### src/rtl/multicycle_control_pkg.sv
// multicycle_control_pkg
// Shared definitions for the multicycle control FSM: the state encoding,
// fault codes reported on fault_o, the two supported opcode values, the
// latched instruction class and the ALUOp codes sent to the ALU decoder.
package multicycle_control_pkg;

    typedef enum logic [2:0] {
        ST_IDLE   = 3'd0,
        ST_FETCH  = 3'd1,
        ST_DECODE = 3'd2,
        ST_EXEC   = 3'd3,
        ST_WB     = 3'd4,
        ST_HALT   = 3'd5
    } state_t;

    typedef enum logic [1:0] {
        FAULT_NONE    = 2'd0,
        FAULT_ILLEGAL = 2'd1,
        FAULT_TIMEOUT = 2'd2
    } fault_t;

    typedef enum logic [1:0] {
        CLS_NONE = 2'd0,
        CLS_R    = 2'd1,
        CLS_I    = 2'd2
    } op_class_t;

    localparam logic [6:0] OP_R = 7'b0110011;
    localparam logic [6:0] OP_I = 7'b0010011;

    localparam logic [1:0] ALU_OP_NONE = 2'b00;
    localparam logic [1:0] ALU_OP_R    = 2'b10;
    localparam logic [1:0] ALU_OP_I    = 2'b11;

    // ALUOp that belongs to a latched instruction class.
    function automatic logic [1:0] alu_op_of(input op_class_t cls);
        case (cls)
            CLS_R:   alu_op_of = ALU_OP_R;
            CLS_I:   alu_op_of = ALU_OP_I;
            default: alu_op_of = ALU_OP_NONE;
        endcase
    endfunction

    // Only the immediate class takes operand 2 from the sign-extended immediate.
    function automatic logic alu_src_of(input op_class_t cls);
        alu_src_of = (cls == CLS_I);
    endfunction

endpackage

### src/rtl/multicycle_control.sv
// multicycle_control
// Control FSM for a multicycle datapath: IDLE -> FETCH -> DECODE -> EXEC -> WB,
// with an absorbing HALT state entered on an illegal opcode or a fetch timeout.
// Build option: define PERF_CNT_EN to build the retired-instruction counter;
// without it retired_o is tied to zero.
//
// Ports
//   clk_i       clock, all state changes on the rising edge
//   rst_i       synchronous active-high reset
//   start_i     run enable (level)
//   opcode_i    instruction bits [6:0], valid from DECODE onward
//   imem_ack_i  instruction memory data valid
//   imem_req_o  fetch request, high throughout FETCH
//   ir_we_o     instruction register load, the FETCH cycle that sees ack
//   pc_we_o     PC <= PC+4 strobe, the WB cycle
//   reg_write_o register file write enable, the WB cycle
//   alu_src_o   operand-2 select (1 = immediate), EXEC and WB only
//   alu_op_o    ALUOp, EXEC and WB only
//   busy_o      high in every state except IDLE and HALT
//   fault_o     0 none, 1 illegal opcode, 2 fetch timeout
//   retired_o   retired instruction count
module multicycle_control #(
    parameter int IMEM_TIMEOUT = 15
) (
    input  logic        clk_i,
    input  logic        rst_i,
    input  logic        start_i,
    input  logic [6:0]  opcode_i,
    input  logic        imem_ack_i,
    output logic        imem_req_o,
    output logic        ir_we_o,
    output logic        pc_we_o,
    output logic        reg_write_o,
    output logic        alu_src_o,
    output logic [1:0]  alu_op_o,
    output logic        busy_o,
    output logic [1:0]  fault_o,
    output logic [31:0] retired_o
);

    import multicycle_control_pkg::*;

    // The counter holds the number of ack-less FETCH cycles already spent, so
    // the cycle that would make it reach IMEM_TIMEOUT is the one where it
    // still reads IMEM_TIMEOUT-1.
    localparam logic [7:0] WAIT_LIMIT = 8'(IMEM_TIMEOUT - 1);

    state_t    state, next_state;
    fault_t    fault, next_fault;
    op_class_t cls, next_cls;
    logic [7:0] wait_cnt, next_wait;

    logic       imem_req_q;
    logic       pc_we_q;
    logic       reg_write_q;
    logic       alu_src_q;
    logic [1:0] alu_op_q;
    logic       busy_q;

    // Next-state logic. An ack always wins over the timeout, even when it
    // arrives in the very cycle the wait counter would expire.
    always_comb begin
        next_state = state;
        next_fault = fault;
        next_cls   = cls;
        next_wait  = wait_cnt;
        case (state)
            ST_IDLE: begin
                if (start_i) begin
                    next_state = ST_FETCH;
                    next_wait  = '0;
                end
            end
            ST_FETCH: begin
                if (imem_ack_i) begin
                    next_state = ST_DECODE;
                end else if (wait_cnt == WAIT_LIMIT) begin
                    next_state = ST_HALT;
                    next_fault = FAULT_TIMEOUT;
                end else begin
                    next_wait = wait_cnt + 8'd1;
                end
            end
            ST_DECODE: begin
                if (opcode_i == OP_R) begin
                    next_cls   = CLS_R;
                    next_state = ST_EXEC;
                end else if (opcode_i == OP_I) begin
                    next_cls   = CLS_I;
                    next_state = ST_EXEC;
                end else begin
                    next_cls   = CLS_NONE;
                    next_state = ST_HALT;
                    next_fault = FAULT_ILLEGAL;
                end
            end
            ST_EXEC: begin
                next_state = ST_WB;
            end
            ST_WB: begin
                // start_i is only consulted here, so dropping it mid-instruction
                // lets the instruction finish before returning to IDLE.
                if (start_i) begin
                    next_state = ST_FETCH;
                    next_wait  = '0;
                end else begin
                    next_state = ST_IDLE;
                end
            end
            ST_HALT: begin
                next_state = ST_HALT;
            end
            default: begin
                next_state = ST_IDLE;
            end
        endcase
    end

    // State and registered outputs. Outputs are computed from the state being
    // entered so that they line up cycle-for-cycle with the state register.
    always_ff @(posedge clk_i) begin
        if (rst_i) begin
            state       <= ST_IDLE;
            fault       <= FAULT_NONE;
            cls         <= CLS_NONE;
            wait_cnt    <= '0;
            imem_req_q  <= 1'b0;
            pc_we_q     <= 1'b0;
            reg_write_q <= 1'b0;
            alu_src_q   <= 1'b0;
            alu_op_q    <= ALU_OP_NONE;
            busy_q      <= 1'b0;
        end else begin
            state       <= next_state;
            fault       <= next_fault;
            cls         <= next_cls;
            wait_cnt    <= next_wait;
            imem_req_q  <= (next_state == ST_FETCH);
            pc_we_q     <= (next_state == ST_WB);
            reg_write_q <= (next_state == ST_WB);
            if ((next_state == ST_EXEC) || (next_state == ST_WB)) begin
                alu_src_q <= alu_src_of(next_cls);
                alu_op_q  <= alu_op_of(next_cls);
            end else begin
                alu_src_q <= 1'b0;
                alu_op_q  <= ALU_OP_NONE;
            end
            busy_q      <= (next_state != ST_IDLE) && (next_state != ST_HALT);
        end
    end

    // The IR load has to coincide with the ack itself, so it cannot be
    // registered; reset suppresses it so no strobe escapes during reset.
    assign ir_we_o     = (state == ST_FETCH) && imem_ack_i && !rst_i;
    assign imem_req_o  = imem_req_q;
    assign pc_we_o     = pc_we_q;
    assign reg_write_o = reg_write_q;
    assign alu_src_o   = alu_src_q;
    assign alu_op_o    = alu_op_q;
    assign busy_o      = busy_q;
    assign fault_o     = fault;

`ifdef PERF_CNT_EN
    logic [31:0] retired_q;

    // One increment per WB cycle; wraps naturally at 32 bits.
    always_ff @(posedge clk_i) begin
        if (rst_i) begin
            retired_q <= '0;
        end else if (state == ST_WB) begin
            retired_q <= retired_q + 32'd1;
        end
    end

    assign retired_o = retired_q;
`else
    assign retired_o = '0;
`endif

endmodule

### config.mk
export PLATFORM = asap7
export DESIGN_NAME = multicycle_control
export DESIGN_NICKNAME = d
export VERILOG_FILES = /design/src/rtl/multicycle_control_pkg.sv /design/src/rtl/multicycle_control.sv
export SDC_FILE = /design/constraint.sdc
export NUM_CORES = 1
export LEC_CHECK = 0
export BUFFER_PORTS_ARGS = -buffer_cell BUFx2_ASAP7_75t_R
export CORE_MARGIN = 1
export CORE_UTILIZATION = 30
export CORNER = TC
export DETAILED_ROUTE_END_ITERATION = 8
export PLACE_DENSITY_LB_ADDON = 0.05
export SYNTH_ARGS = -nofsm -noshare
export SYNTH_HDL_FRONTEND = slang
export SYNTH_SLANG_ARGS = --single-unit
### constraint.sdc
# times in ps, capacitances in fF
create_clock -name clk_i -period 280 [get_ports clk_i]
set_clock_uncertainty 20 [all_clocks]
set_input_delay 56 -clock clk_i [delete_from_list [all_inputs] [get_ports clk_i]]
set_output_delay 56 -clock clk_i [all_outputs]
set_load 5 [all_outputs]
# Word level (Yosys, flattened, before mapping)
# Index checks and enable logic that the tools add are counted.
[totals]
register_bits = 21
input_bits = 11
out_inout_bits = 42
wordCells = 64
[classes]
n_addsub = 1
n_eq_ne = 20
n_mux = 20
bitwise_logic = 1
n_reduce_logical = 13
[op_table]
columns = ["operator", "n"]
rows = [
  ["8-bit two-way mux", 3],
  ["3-bit one-hot mux with 6 select lines", 1],
  ["8-bit one-hot mux with 2 select lines", 1],
  ["3-bit two-way mux", 5],
  ["2-bit two-way mux", 7],
  ["2-bit != test (second input constant)", 5],
  ["3-bit by 2-bit equality test with 1-bit output (second input constant)", 3],
  ["3-bit equality test (second input constant)", 3],
  ["8-bit by 1-bit adder with 8-bit output (second input constant)", 1],
  ["8-bit by 4-bit equality test with 1-bit output (second input constant)", 1],
  ["2-bit one-hot mux with 2 select lines", 2],
  ["7-bit by 5-bit equality test with 1-bit output (second input constant)", 1],
  ["7-bit by 6-bit equality test with 1-bit output (second input constant)", 1],
  ["3-bit by 1-bit equality test with 1-bit output (second input constant)", 2],
  ["5-bit AND reduction", 1],
  ["4-bit AND reduction", 1],
  ["2-bit nonzero test", 2],
  ["2-bit OR reduction", 2],
  ["1-bit logical AND", 3],
  ["3-bit zero test", 1],
  ["3-bit != test (second input constant)", 1],
  ["3-bit nonzero test", 1],
  ["2-bit by 1-bit equality test with 1-bit output (second input constant)", 1],
  ["2-bit equality test (second input constant)", 1],
  ["5 further kinds", 5],
]

# Depth between registers and ports, before layout
# Gate-level depths: netlist (run 1).
[depth]
ltp_word = 8
mapped_depth = 9
ltp_nobuf = 6

# Worst setup path after synthesis (run 1)
# Ideal clock, no wire load.
[synth_timing]
path_type = "reg-to-reg"
start = "reg wait_cnt[0]"
end = "reg wait_cnt[6]"
setup_time_ps = 20.7
t_arrival_ps = 270.7
required_time_ps = 239.3
slack_ps = -31.4
stages_incl_launch_ff = 8
n_path_buf = 1
period_less_slack_ps = 311.4
path_cell_list = "DFFHQNx1 -> AND2x2 -> AND5x2 -> AND3x2 -> OR4x1 -> BUFx6f -> OR4x1 -> AOI221x1"
[synth_between]
elab_chain_len = 4
elab_cells_between_ends = 7
cone_classes = "add/sub: 1; eq/ne: 2; mux: 3; reduce/logical: 1"
[synth_lines]
columns = ["element", "line", "text"]
rows = [
  ["start: declaration", "multicycle_control.sv:51", "logic [7:0] wait_cnt, next_wait;"],
  ["start signal: assignment", "multicycle_control.sv:137", "wait_cnt <= next_wait;"],
  ["8-bit by 1-bit adder with 8-bit output", "multicycle_control.sv:81", "next_wait = wait_cnt + 8'd1;"],
  ["8-bit two-way mux", "multicycle_control.sv:77", "end else if (wait_cnt == WAIT_LIMIT) begin"],
  ["8-bit two-way mux", "multicycle_control.sv:75", "if (imem_ack_i) begin"],
  ["8-bit one-hot mux with 2 select lines", "multicycle_control.sv:67", "case (state)"],
]
# Several ways; a longest one is shown, not always the timed one. The select of a mux whose other input is x is not followed.
# A chain may end at the register's enable or synchronous reset.

# Worst setup path after layout (run 1)
[layout_timing]
start = "reg state[0]"
end = "out ir_we_o"
[layout_between]
elab_chain_len = 3
[layout_lines]
columns = ["element", "line", "text"]
rows = [
  ["start: declaration", "multicycle_control.sv:48", "state_t state, next_state;"],
  ["start signal: assignment", "multicycle_control.sv:134", "state <= next_state;"],
  ["3-bit by 1-bit equality test with 1-bit output", "multicycle_control.sv:154", "assign ir_we_o = (state == ST_FETCH) && imem_ack_i && !rst_i;"],
  ["1-bit logical AND (2 in a row)", "multicycle_control.sv:154", ""],
  ["end: declaration", "multicycle_control.sv:31", "output logic ir_we_o,"],
]
# Every way passes these cells.

==> results of run 1 <==
## Yosys cell counts, types with 2 or more instances
library cell / number
AND2x2: 5
AND3x1: 9
AND3x2: 4
AND5x2: 2
AO21x1: 5
AOI21x1: 2
AOI22x1: 2
BUFx2: 35
BUFx6f: 3
DFFHQNx1: 21
INVx1: 17
NAND2x1: 9
NOR2x1: 11
OA211x2: 3
OA21x2: 3
OA22x2: 2
OAI21x1: 4
OR2x2: 2
OR3x1: 4
OR4x1: 3
## report_power, final
group	internal (mW)	switching, mW	total, mW
Clock	0.0260	0.0288	0.0549
Combinational	0.0231	0.0368	0.0599
Sequential	0.0913	0.00123	0.0925
## sequential cells by signal (all words and copies together), names as in the netlist
| register | count |
|---|---|
| fault_o | 2 |
| wait_cnt | 8 |
| cls | 2 |
| imem_req_o | 1 |
| state | 3 |
| busy_o | 1 |
| alu_src_o | 1 |
| reg_write_o | 1 |
| alu_op_o | 2 |
## worst register-to-register path, stage by stage (launching register included)
cell      delay (ps)
DFFHQNx1          59
BUFx6f            23
BUFx6f            19
AND3x1            20
AO21x1            25
OR4x1             44
BUFx3             29
OAI21x1           13
OA211x2           27
## cells by family (layout without fill, tap and decap cells)
kind of cell,count (synthesis),count (layout),synth area share (%)
buf+inv,58,79,21.7
compound gates,25,25,16.3
simple gates,50,50,26.7
xor+xnor,2,2,1.75
flops,21,21,33.3
other cells,1,32,0.238
## worst max path at each step
stage,startpoint,end,slack (ps),depth (start not counted)
CTS,state[0],ir_we_o,-18,5
finish,state[0],ir_we_o,-15,5
global placement,opcode_i[2],wait_cnt[3],-24,8
floorplan,wait_cnt[0],wait_cnt[6],-19,7
global route,state[0],ir_we_o,-25,5
detailed placement,opcode_i[2],wait_cnt[3],-27,8
## metal layers
| layer | GRT usage (%) | part of all wire [%] | wire length [µm] | vias up |
|---|---|---|---|---|
| M5 | 1.99 | 4.8 | 17 | 0 |
| M2 | 9.45 | 40 | 141 | 667 |
| M7 | 0 | 0 | 0 | - |
| M4 | 3.33 | 14 | 49 | 16 |
| M6 | 0 | 0 | 0 | 0 |
| M1 | - | - | - | 551 |
| M3 | 8.07 | 41 | 145 | 76 |
## repair_timing
action                     4_1_cts  5_1_grt
pin swaps                        4        4
resized for setup                3        1
setup buffers                    6        3
setup endpoints to repair       10       12
## cell type report
class	count	area, µm²	share of cell area, %
multi-input combinational	77	8.44	35.5
clock buffer	4	0.423	1.78
timing repair buffer	56	4.86	20.4
tie	32	1.40	5.89
inverter	19	0.875	3.68
sequential	21	6.12	25.8
tap	56	1.63	6.88
==> impl_metrics.csv, run 1 <==
group,metric,value,unit
yosys,share_of_synthesized_registers_carrying_an_async_set_or_reset,0,%
worst_setup_path,timing.setup.critical_path_class,"register to primary output",
placed_design,placed_cells,252,
route,route.detailed.drc,0,
floorplanning,overall_die_width,9.83,µm
final_layout,most-common-layout-cells,"BUFx3, TIELOx1, BUFx2, DFFHQNx1, INVx1",
route,first_pass_iters,2,
route,vias_per_cell,4.94,
power,power.total,207,µW
yosys,synthCells,157,
power,power.ir.vdd_worst,1.76,mV
global_route,globalRouteOverflowTotal,0,
route,drt_iter0_drc,9,
worst_setup_path,worstPathCellList,"BUFx6f > INVx3 > AND3x4 > AND3x1 > BUFx3",
hold_path,hold_path_startpoint,"rst_i",
power,p_per_area,8730,mW/mm²
placed_design,place.detailed.hpwl,287,µm
worst_setup_path,critical_path.startpoint_type,"register",
route,post_drt_wl_per_cell,1.34,µm
placed_design,gpl.final_weighted_congestion,0.529,
final_layout,fin_nets,221,
sta,period_minus_slack,295,ps
global_route,largest_net_degree_at_the_start_of_global_routing,13,
sta,tightestPinTransition,43.3,ps
final_layout,drive_gt1_share,41.6,%
sta,timing.slew.headroom,86.5,%
sta,fin_worst_hold_slack,2.59,ps
worst_setup_path,required,204,ps
final_layout,insertedDiodeCount,0,
route,ant_nets,0,
worst_setup_path,cpLargestDelayFamily,"flip-flops",
hold_path,min-delay-path-class,"input port to register",
placed_design,placed_area,22.3,µm²
worst_setup_path,reg2regPathDepth,8,
route,routed_wirelength,354,µm
worst_setup_path,setup.reg_to_reg.worst_slack,-7,ps
clock_network,clk_pin_slew,37,ps
clock_network,count_of_hold_buffers_inserted_by_post_cts_repair,0,
floorplanning,num_io_pins,53,
global_route,wire_length_of_the_first_global_routing_pass,573,µm
placed_design,dpl_worst_slack,-26.9,ps
clock_network,cts_buffers,3,
worst_setup_path,critPathArrivalTime,219,ps
floorplanning,die_span_in_y,9.83,µm
placed_design,portBuffers,20,
sta,timing.final.ws_setup,-15.2,ps
yosys,post_synth_top_flop,"DFFHQNx1",
clock_network,cts_tree,"done",
worst_setup_path,critPathBufInv,3,
status,result_of_the_run,"finished, violations left",
worst_setup_path,critical_path.endpoint_type,"primary output",
final_layout,leading_cell_type_in_the_layout_fill_and_taps_excluded,"BUFx3",
floorplanning,overall_die_area,96.5,µm²
clock_network,cts_htree_levels,1,
yosys,syn_avg_cell_area,0.117,µm²
final_layout,stdcell_count,265,
yosys,yosys_warnings,1,
sta,clock.fmax,3390,MHz
yosys,seq_area_frac_synth,33.3,%
route,dr_total_vias,1310,
sta,grt_setup_unrepaired,"true",
worst_setup_path,timing.critical_path.slowest_cell_delay,59,ps
clock_network,clock_tree.root_cell,"BUFx2",
sta,maxSlewViolCount,0,
hold_path,min_to,"fault_o[0]",
yosys,synth_top_area_share,33.3,%
worst_setup_path,crit_path_max_fanout,5,
yosys,post_synth_instance_area,18.4,µm²
sta,timing.final.setup_violations,5,
floorplanning,start_util,31.3,%
power,leakage,22.7,nW
sta,report.final.hold_viol_count,0,
clock_network,clkSinkCount,21,
final_layout,final_cell_area,23.8,µm²
clock_network,clock_tree.buffer_depth,2,
worst_setup_path,worstReg2RegEnd,"wait_cnt[3]",
final_layout,fillerInstances,305,
status,violated_checks,"setup timing",
yosys,synth_top_cell_by_area,"DFFHQNx1",
yosys,number_of_register_bits_inferred_by_synthesis,21,
yosys,netlist-cell-type-count,31,
final_layout,fin_util,40.4,%
yosys,netlist_top_cells_area,"DFFHQNx1, BUFx2, NOR2x1",
sta,final.setup.tns,-33.1,ps
global_route,global_route.usage.total,4.61,%
clock_network,clkLatencyLatePin,49,ps
worst_setup_path,worst_r2r_startpoint,"state[0]",
worst_setup_path,timing.critical_path.slowest_stage_cell,"DFFHQNx1",
final_layout,synthToLayoutAreaGrowth,29.3,%
hold_path,timing.hold.worst_path_depth,2,
floorplanning,number_of_cell_rows,28,
run,cap_violations,0,
global_route,number_of_global_route_vias_before_repair,1302,
sta,finalCritPeriodShare,105,%
floorplanning,core_region_area,58.8,µm²
Power figures use the tool's default switching activity.
==> run 2, diff against run 1 <==
--- a/config.mk
+++ b/config.mk
@@ -6,7 +6,7 @@
 export NUM_CORES = 1
 export LEC_CHECK = 0
 export BUFFER_PORTS_ARGS = -buffer_cell BUFx2_ASAP7_75t_R
-export CORE_MARGIN = 1
+export CORE_MARGIN = 1.2
 export CORE_UTILIZATION = 30
 export CORNER = TC
 export DETAILED_ROUTE_END_ITERATION = 8
==> constraint.sdc (replaced) <==
# times in ps, capacitances in fF
create_clock -name clk_i -period 300 [get_ports clk_i]
set_clock_uncertainty 20 [all_clocks]
set_input_delay 60 -clock clk_i [delete_from_list [all_inputs] [get_ports clk_i]]
set_output_delay 60 -clock clk_i [all_outputs]
set_load 5 [all_outputs]
==> impl_metrics.csv, run 2 (same netlist as run 1, synthesis figures left out) <==
group,metric,value,unit
global_route,grtUsagem4,2.67,%
worst_setup_path,critPathBufInv,2,
worst_setup_path,critical_path.startpoint_type,"register",
final_layout,drive_gt1_share,39.1,%
floorplanning,core_region_area,58.8,µm²
route,ant_nets,0,
placed_design,gpl.final_weighted_congestion,0.508,
sta,tightestPinTransition,53.5,ps
power,p_per_area,7910,mW/mm²
final_layout,stdcell_count,253,
floorplanning,start_util,31.3,%
final_layout,insertedDiodeCount,0,
floorplanning,number_of_cell_rows,28,
final_layout,final_cell_area,22.7,µm²
global_route,largest_net_degree_at_the_start_of_global_routing,12,
power,power_report.internal_total,119,µW
sta,grt_setup_unrepaired,"true",
final_layout,leading_cell_type_in_the_layout_fill_and_taps_excluded,"TIELOx1",
route,routed_wirelength,351,µm
sta,timing.final.setup_violations,0,
placed_design,placed_area,21.6,µm²
clock_network,cts_htree_levels,1,
final_layout,reg_top3,"wait_cnt: 8 flops, state: 3 flops",
route,drt_iter0_drc,28,
floorplanning,die_span_in_y,10.2,µm
power,power.share.combinational,29.9,%
floorplanning,overall_die_area,105,µm²
worst_setup_path,critical_path.endpoint_type,"register",
sta,timing.slew.headroom,83.3,%
global_route,grt_busiest_layer,"M3",
final_layout,synthToLayoutAreaGrowth,23.4,%
global_route,grtUsagem3,8.11,%
status,result_of_the_run,"complete, no violations",
final_layout,top_register_by_number_of_flip_flops,"wait_cnt",
final_layout,fillerInstances,304,
power,power.ir.vdd_worst,1.59,mV
sta,clock.fmax,3370,MHz
worst_setup_path,timing.critical_path.slowest_cell_delay,74,ps
global_route,wire_length_of_the_first_global_routing_pass,562,µm
power,swShare,33.7,%
clock_network,clk_pin_slew,37,ps
clock_network,cts_buffers,3,
final_layout,most-common-layout-cells,"TIELOx1, BUFx2, BUFx3, DFFHQNx1, INVx1",
power,seqPwrFrac,48.3,%
placed_design,place.detailed.hpwl,295,µm
hold_path,min-delay-path-class,"input port to register",
route,dr_total_vias,1266,
clock_network,clock_tree.root_cell,"BUFx2",
global_route,globalRouteOverflowTotal,0,
power,power_switching,60.5,µW
placed_design,portBuffers,20,
floorplanning,overall_die_width,10.2,µm
sta,fin_worst_hold_slack,15.0,ps
sta,finalCritPeriodShare,99.0,%
route,first_pass_iters,2,
worst_setup_path,timing.critical_path.slowest_stage_cell,"DFFHQNx2",
worst_setup_path,cpLargestDelayFamily,"flip-flops",
worst_setup_path,worstPathCellList,"BUFx6f > AND3x2 > AO22x2 > OR4x1 > BUFx3 > OAI21x1 > OA211x2",
power,power_frac_clock,21.8,%
worst_setup_path,critPathArrivalTime,313,ps
power,leakage,20.0,nW
final_layout,multi_input_comb_area,8.66,µm²
placed_design,placed_cells,245,
route,vias_per_cell,5.00,
route,route.detailed.drc,0,
sta,report.final.hold_viol_count,0,
run,cap_violations,0,
sta,maxSlewViolCount,0,
clock_network,clock_tree.buffer_depth,2,
sta,period_minus_slack,297,ps
global_route,global_route.usage.total,4.22,%
sta,final.setup.tns,0,ps
worst_setup_path,timing.setup.critical_path_class,"register to register",
route,post_drt_wl_per_cell,1.39,µm
final_layout,largest_register_ff_count,8,
floorplanning,num_io_pins,53,
global_route,number_of_global_route_vias_before_repair,1292,
worst_setup_path,required,316,ps
clock_network,clkSinkCount,21,
final_layout,area.sequential,6.14,µm²
power,power.total,179,µW
clock_network,clkLatencyLatePin,47,ps
global_route,groute.layer.m2.usage,7.93,%
clock_network,cts_tree,"done",
final_layout,fin_nets,209,
worst_setup_path,crit_path_max_fanout,7,
run 2: metrics by stage:
stage	worst slack [ps]	util (%)
4_1_cts	-1.57	38.0
2_1_floorplan	0.428	-
5_1_grt	-4.97	38.6
6_report	2.90	38.6
3_3_place_gp	-8.22	36.7
3_5_place_dp	-8.90	36.7
run 2: final timing paths:
| check | cells after the start | endpoint | from | slack, ps |
|---|---|---|---|---|
| worst min register to register | 2 | alu_op_o[0] | cls[1] | 47 |
| worst min-delay path | 3 | alu_op_o[0] | opcode_i[5] | 15 |
| worst max-delay path | 7 | wait_cnt[3] | state[0] | 3 |
| worst max register to register | 7 | wait_cnt[3] | state[0] | 3 |
run 2: tightest hold or removal path, delay by kind of cell:
family	cells	cell delay, ps
compound gates	1	10
buf+inv	1	17
simple gates	1	16
run 2: final cells by class:
class	count	share of cell area [%]
Timing Repair Buffer	44	16.2
Multi-Input combinational cell	77	38.2
Tie cell	32	6.17
Tap cell	56	7.20
Inverter	19	3.86
Clock buffer	4	1.29
Sequential cell	21	27.1
run 2: what timing repair did:
| action | CTS | global route |
|---|---|---|
| resized for setup | 5 | 3 |
| setup buffers | 3 | 1 |
| endpoints found under the setup margin | 3 | 6 |
| gates cloned | 0 | 0 |
| pin swaps | 2 | 1 |
| hold buffers | 0 | 1 |
| endpoints found under the hold margin | 0 | 1 |
run 2: per-layer routing:
metal | routed length (µm) | up-vias
M2 | 124 | 643
M6 | 0 | 0
M7 | 0 | -
M1 | - | 527
M3 | 155 | 73
M5 | 23 | 0
M4 | 47 | 23
run 2: power by group through the flow:
stage,clock (mW),combinational (mW),sequential [mW]
global placement,0,0.0495,0.0908
detailed placement,0,0.0494,0.0909
floorplan,0,0.0476,0.0906
global route,0.0430,0.0561,0.0868
CTS,0.0403,0.0523,0.0867
finish,0.0390,0.0536,0.0867
==> run 3, diff against run 2 <==
==> constraint.sdc (replaced) <==
# times in ps, capacitances in fF
create_clock -name clk_i -period 360 [get_ports clk_i]
set_clock_uncertainty 20 [all_clocks]
set_input_delay 72 -clock clk_i [delete_from_list [all_inputs] [get_ports clk_i]]
set_output_delay 72 -clock clk_i [all_outputs]
set_load 5 [all_outputs]
==> impl_metrics.csv, run 3 (same netlist as run 1, synthesis figures left out) <==
group,metric,value,unit
worst_setup_path,critical_path.startpoint_type,"register",
sta,timing.slew.headroom,77.9,%
route,route.detailed.drc,0,
worst_setup_path,timing.critical_path.slowest_stage_cell,"DFFHQNx1",
global_route,largest_net_degree_at_the_start_of_global_routing,12,
worst_setup_path,critPathBufInv,2,
sta,clock.fmax,2930,MHz
worst_setup_path,critPathArrivalTime,249,ps
clock_network,cts.repair_timing.setup_buffer_count,0,
sta,timing.final.setup_violations,0,
power,power.ir.vdd_worst,1.12,mV
status,result_of_the_run,"complete, no violations",
clock_network,clk_pin_slew,34,ps
floorplanning,overall_die_area,105,µm²
clock_network,clock_tree.root_cell,"BUFx2",
final_layout,largest_register_ff_count,8,
floorplanning,overall_die_width,10.2,µm
route,drt_iter0_drc,58,
floorplanning,num_io_pins,53,
hold_path,min-delay-path-class,"input port to register",
power,p_per_area,6950,mW/mm²
placed_design,gpl.final_weighted_congestion,0.518,
route,first_pass_iters,3,
placed_design,placed_cells,230,
run,cap_violations,0,
placed_design,dpl_worst_slack,32.3,ps
floorplanning,start_util,31.3,%
route,post_drt_wl_per_cell,1.43,µm
worst_setup_path,critical_path.endpoint_type,"primary output",
final_layout,synthToLayoutAreaGrowth,11.3,%
clock_network,count_of_hold_buffers_inserted_by_post_cts_repair,0,
worst_setup_path,timing.critical_path.slowest_cell_delay,83,ps
global_route,wire_length_of_the_first_global_routing_pass,515,µm
final_layout,insertedDiodeCount,0,
clock_network,post_cts_resize_count,0,
clock_network,cts_buffers,3,
worst_setup_path,worstPathCellList,"INVx3 > AND3x2 > AND3x1 > BUFx2",
clock_network,clock_tree.buffer_depth,2,
final_layout,top_register_by_number_of_flip_flops,"wait_cnt",
power,power.total,142,µW
floorplanning,core_region_area,58.8,µm²
sta,report.final.hold_viol_count,0,
sta,timing.final.ws_setup,19.0,ps
clock_network,clkSinkCount,21,
sta,maxSlewViolCount,0,
placed_design,portBuffers,20,
sta,final.setup.tns,0,ps
floorplanning,number_of_cell_rows,28,
global_route,number_of_global_route_vias_before_repair,1152,
worst_setup_path,required,268,ps
route,dr_total_vias,1158,
final_layout,fin_nets,190,
floorplanning,die_span_in_y,10.2,µm
route,ant_nets,0,
final_layout,stdcell_count,234,
sta,tightestPinTransition,70.9,ps
final_layout,drive_gt1_share,30.9,%
final_layout,fillerInstances,283,
clock_network,clkLatencyLatePin,47,ps
final_layout,most-common-layout-cells,"TIELOx1, BUFx2, DFFHQNx1, INVx1, NOR2x1",
sta,period_minus_slack,341,ps
global_route,globalRouteOverflowTotal,0,
worst_setup_path,crit_path_max_fanout,8,
final_layout,leading_cell_type_in_the_layout_fill_and_taps_excluded,"TIELOx1",
sta,grt_setup_unrepaired,"false",
worst_setup_path,timing.setup.critical_path_class,"register to primary output",
route,vias_per_cell,4.95,
global_route,global_route.usage.total,3.91,%
final_layout,reg_top3,"wait_cnt: 8 flops, state: 3 flops",
route,routed_wirelength,335,µm
placed_design,placed_area,20.1,µm²
worst_setup_path,cpLargestDelayFamily,"flip-flops",
clock_network,cts_htree_levels,1,
final_layout,final_cell_area,20.4,µm²
clock_network,cts_tree,"done",
power,leakage,16.1,nW
sta,finalCritPeriodShare,94.7,%
placed_design,place.detailed.hpwl,289,µm
[run 3: cell count changes in the layout (fill, tap and decap cells not counted), sizes merged]
cell,before,now
BUF,48,29
[run 3: worst paths after layout]
| kind | start | endpoint | slack, ps | depth (start not counted) |
|---|---|---|---|---|
| worst max register to register | state[0] | wait_cnt[3] | 57 | 7 |
| worst min-delay path | opcode_i[5] | alu_op_o[0] | 31 | 3 |
| worst min register to register | cls[1] | alu_op_o[0] | 48 | 2 |
| worst max-delay path | state[0] | ir_we_o | 19 | 4 |
[run 3: tightest hold or removal path, cell delays in order]
cell and delay (ps):
BUFx2 17, OAI22x1 10, AND3x1 16
[run 3: per-stage QoR]
step                      hold slack, ps  utilization [%]
after global routing                28.4             34.8
final                               30.8             34.8
after global placement              48.1             34.3
after CTS                           28.9             34.8
after floorplan                     45.7                -
after detailed placement            48.5             34.3
[run 3: final cells by class]
class	instances	area [µm²]	area share [%]
clock buffer	4	0.292	1.43
inverter	19	0.875	4.28
tap	56	1.63	7.99
timing repair buffer	25	1.90	9.27
tie	32	1.40	6.85
multi-input combinational	77	8.22	40.2
sequential	21	6.12	30.0
[run 3: layer usage]
layer,global-route usage (%),wire length [µm],vias up
M2,8.28,137,582
M3,6.77,134,71
M5,1.49,12,0
M6,0,0,0
M7,0,0,-
M4,2.75,50,16
M1,-,-,489
[run 3: power breakdown]
group,switching (mW),total [mW],internal (mW)
clock,0.0205,0.0319,0.0114
combinational,0.0260,0.0374,0.0114
sequential,0.00179,0.0729,0.0711
total,0.0483,0.142,0.0939
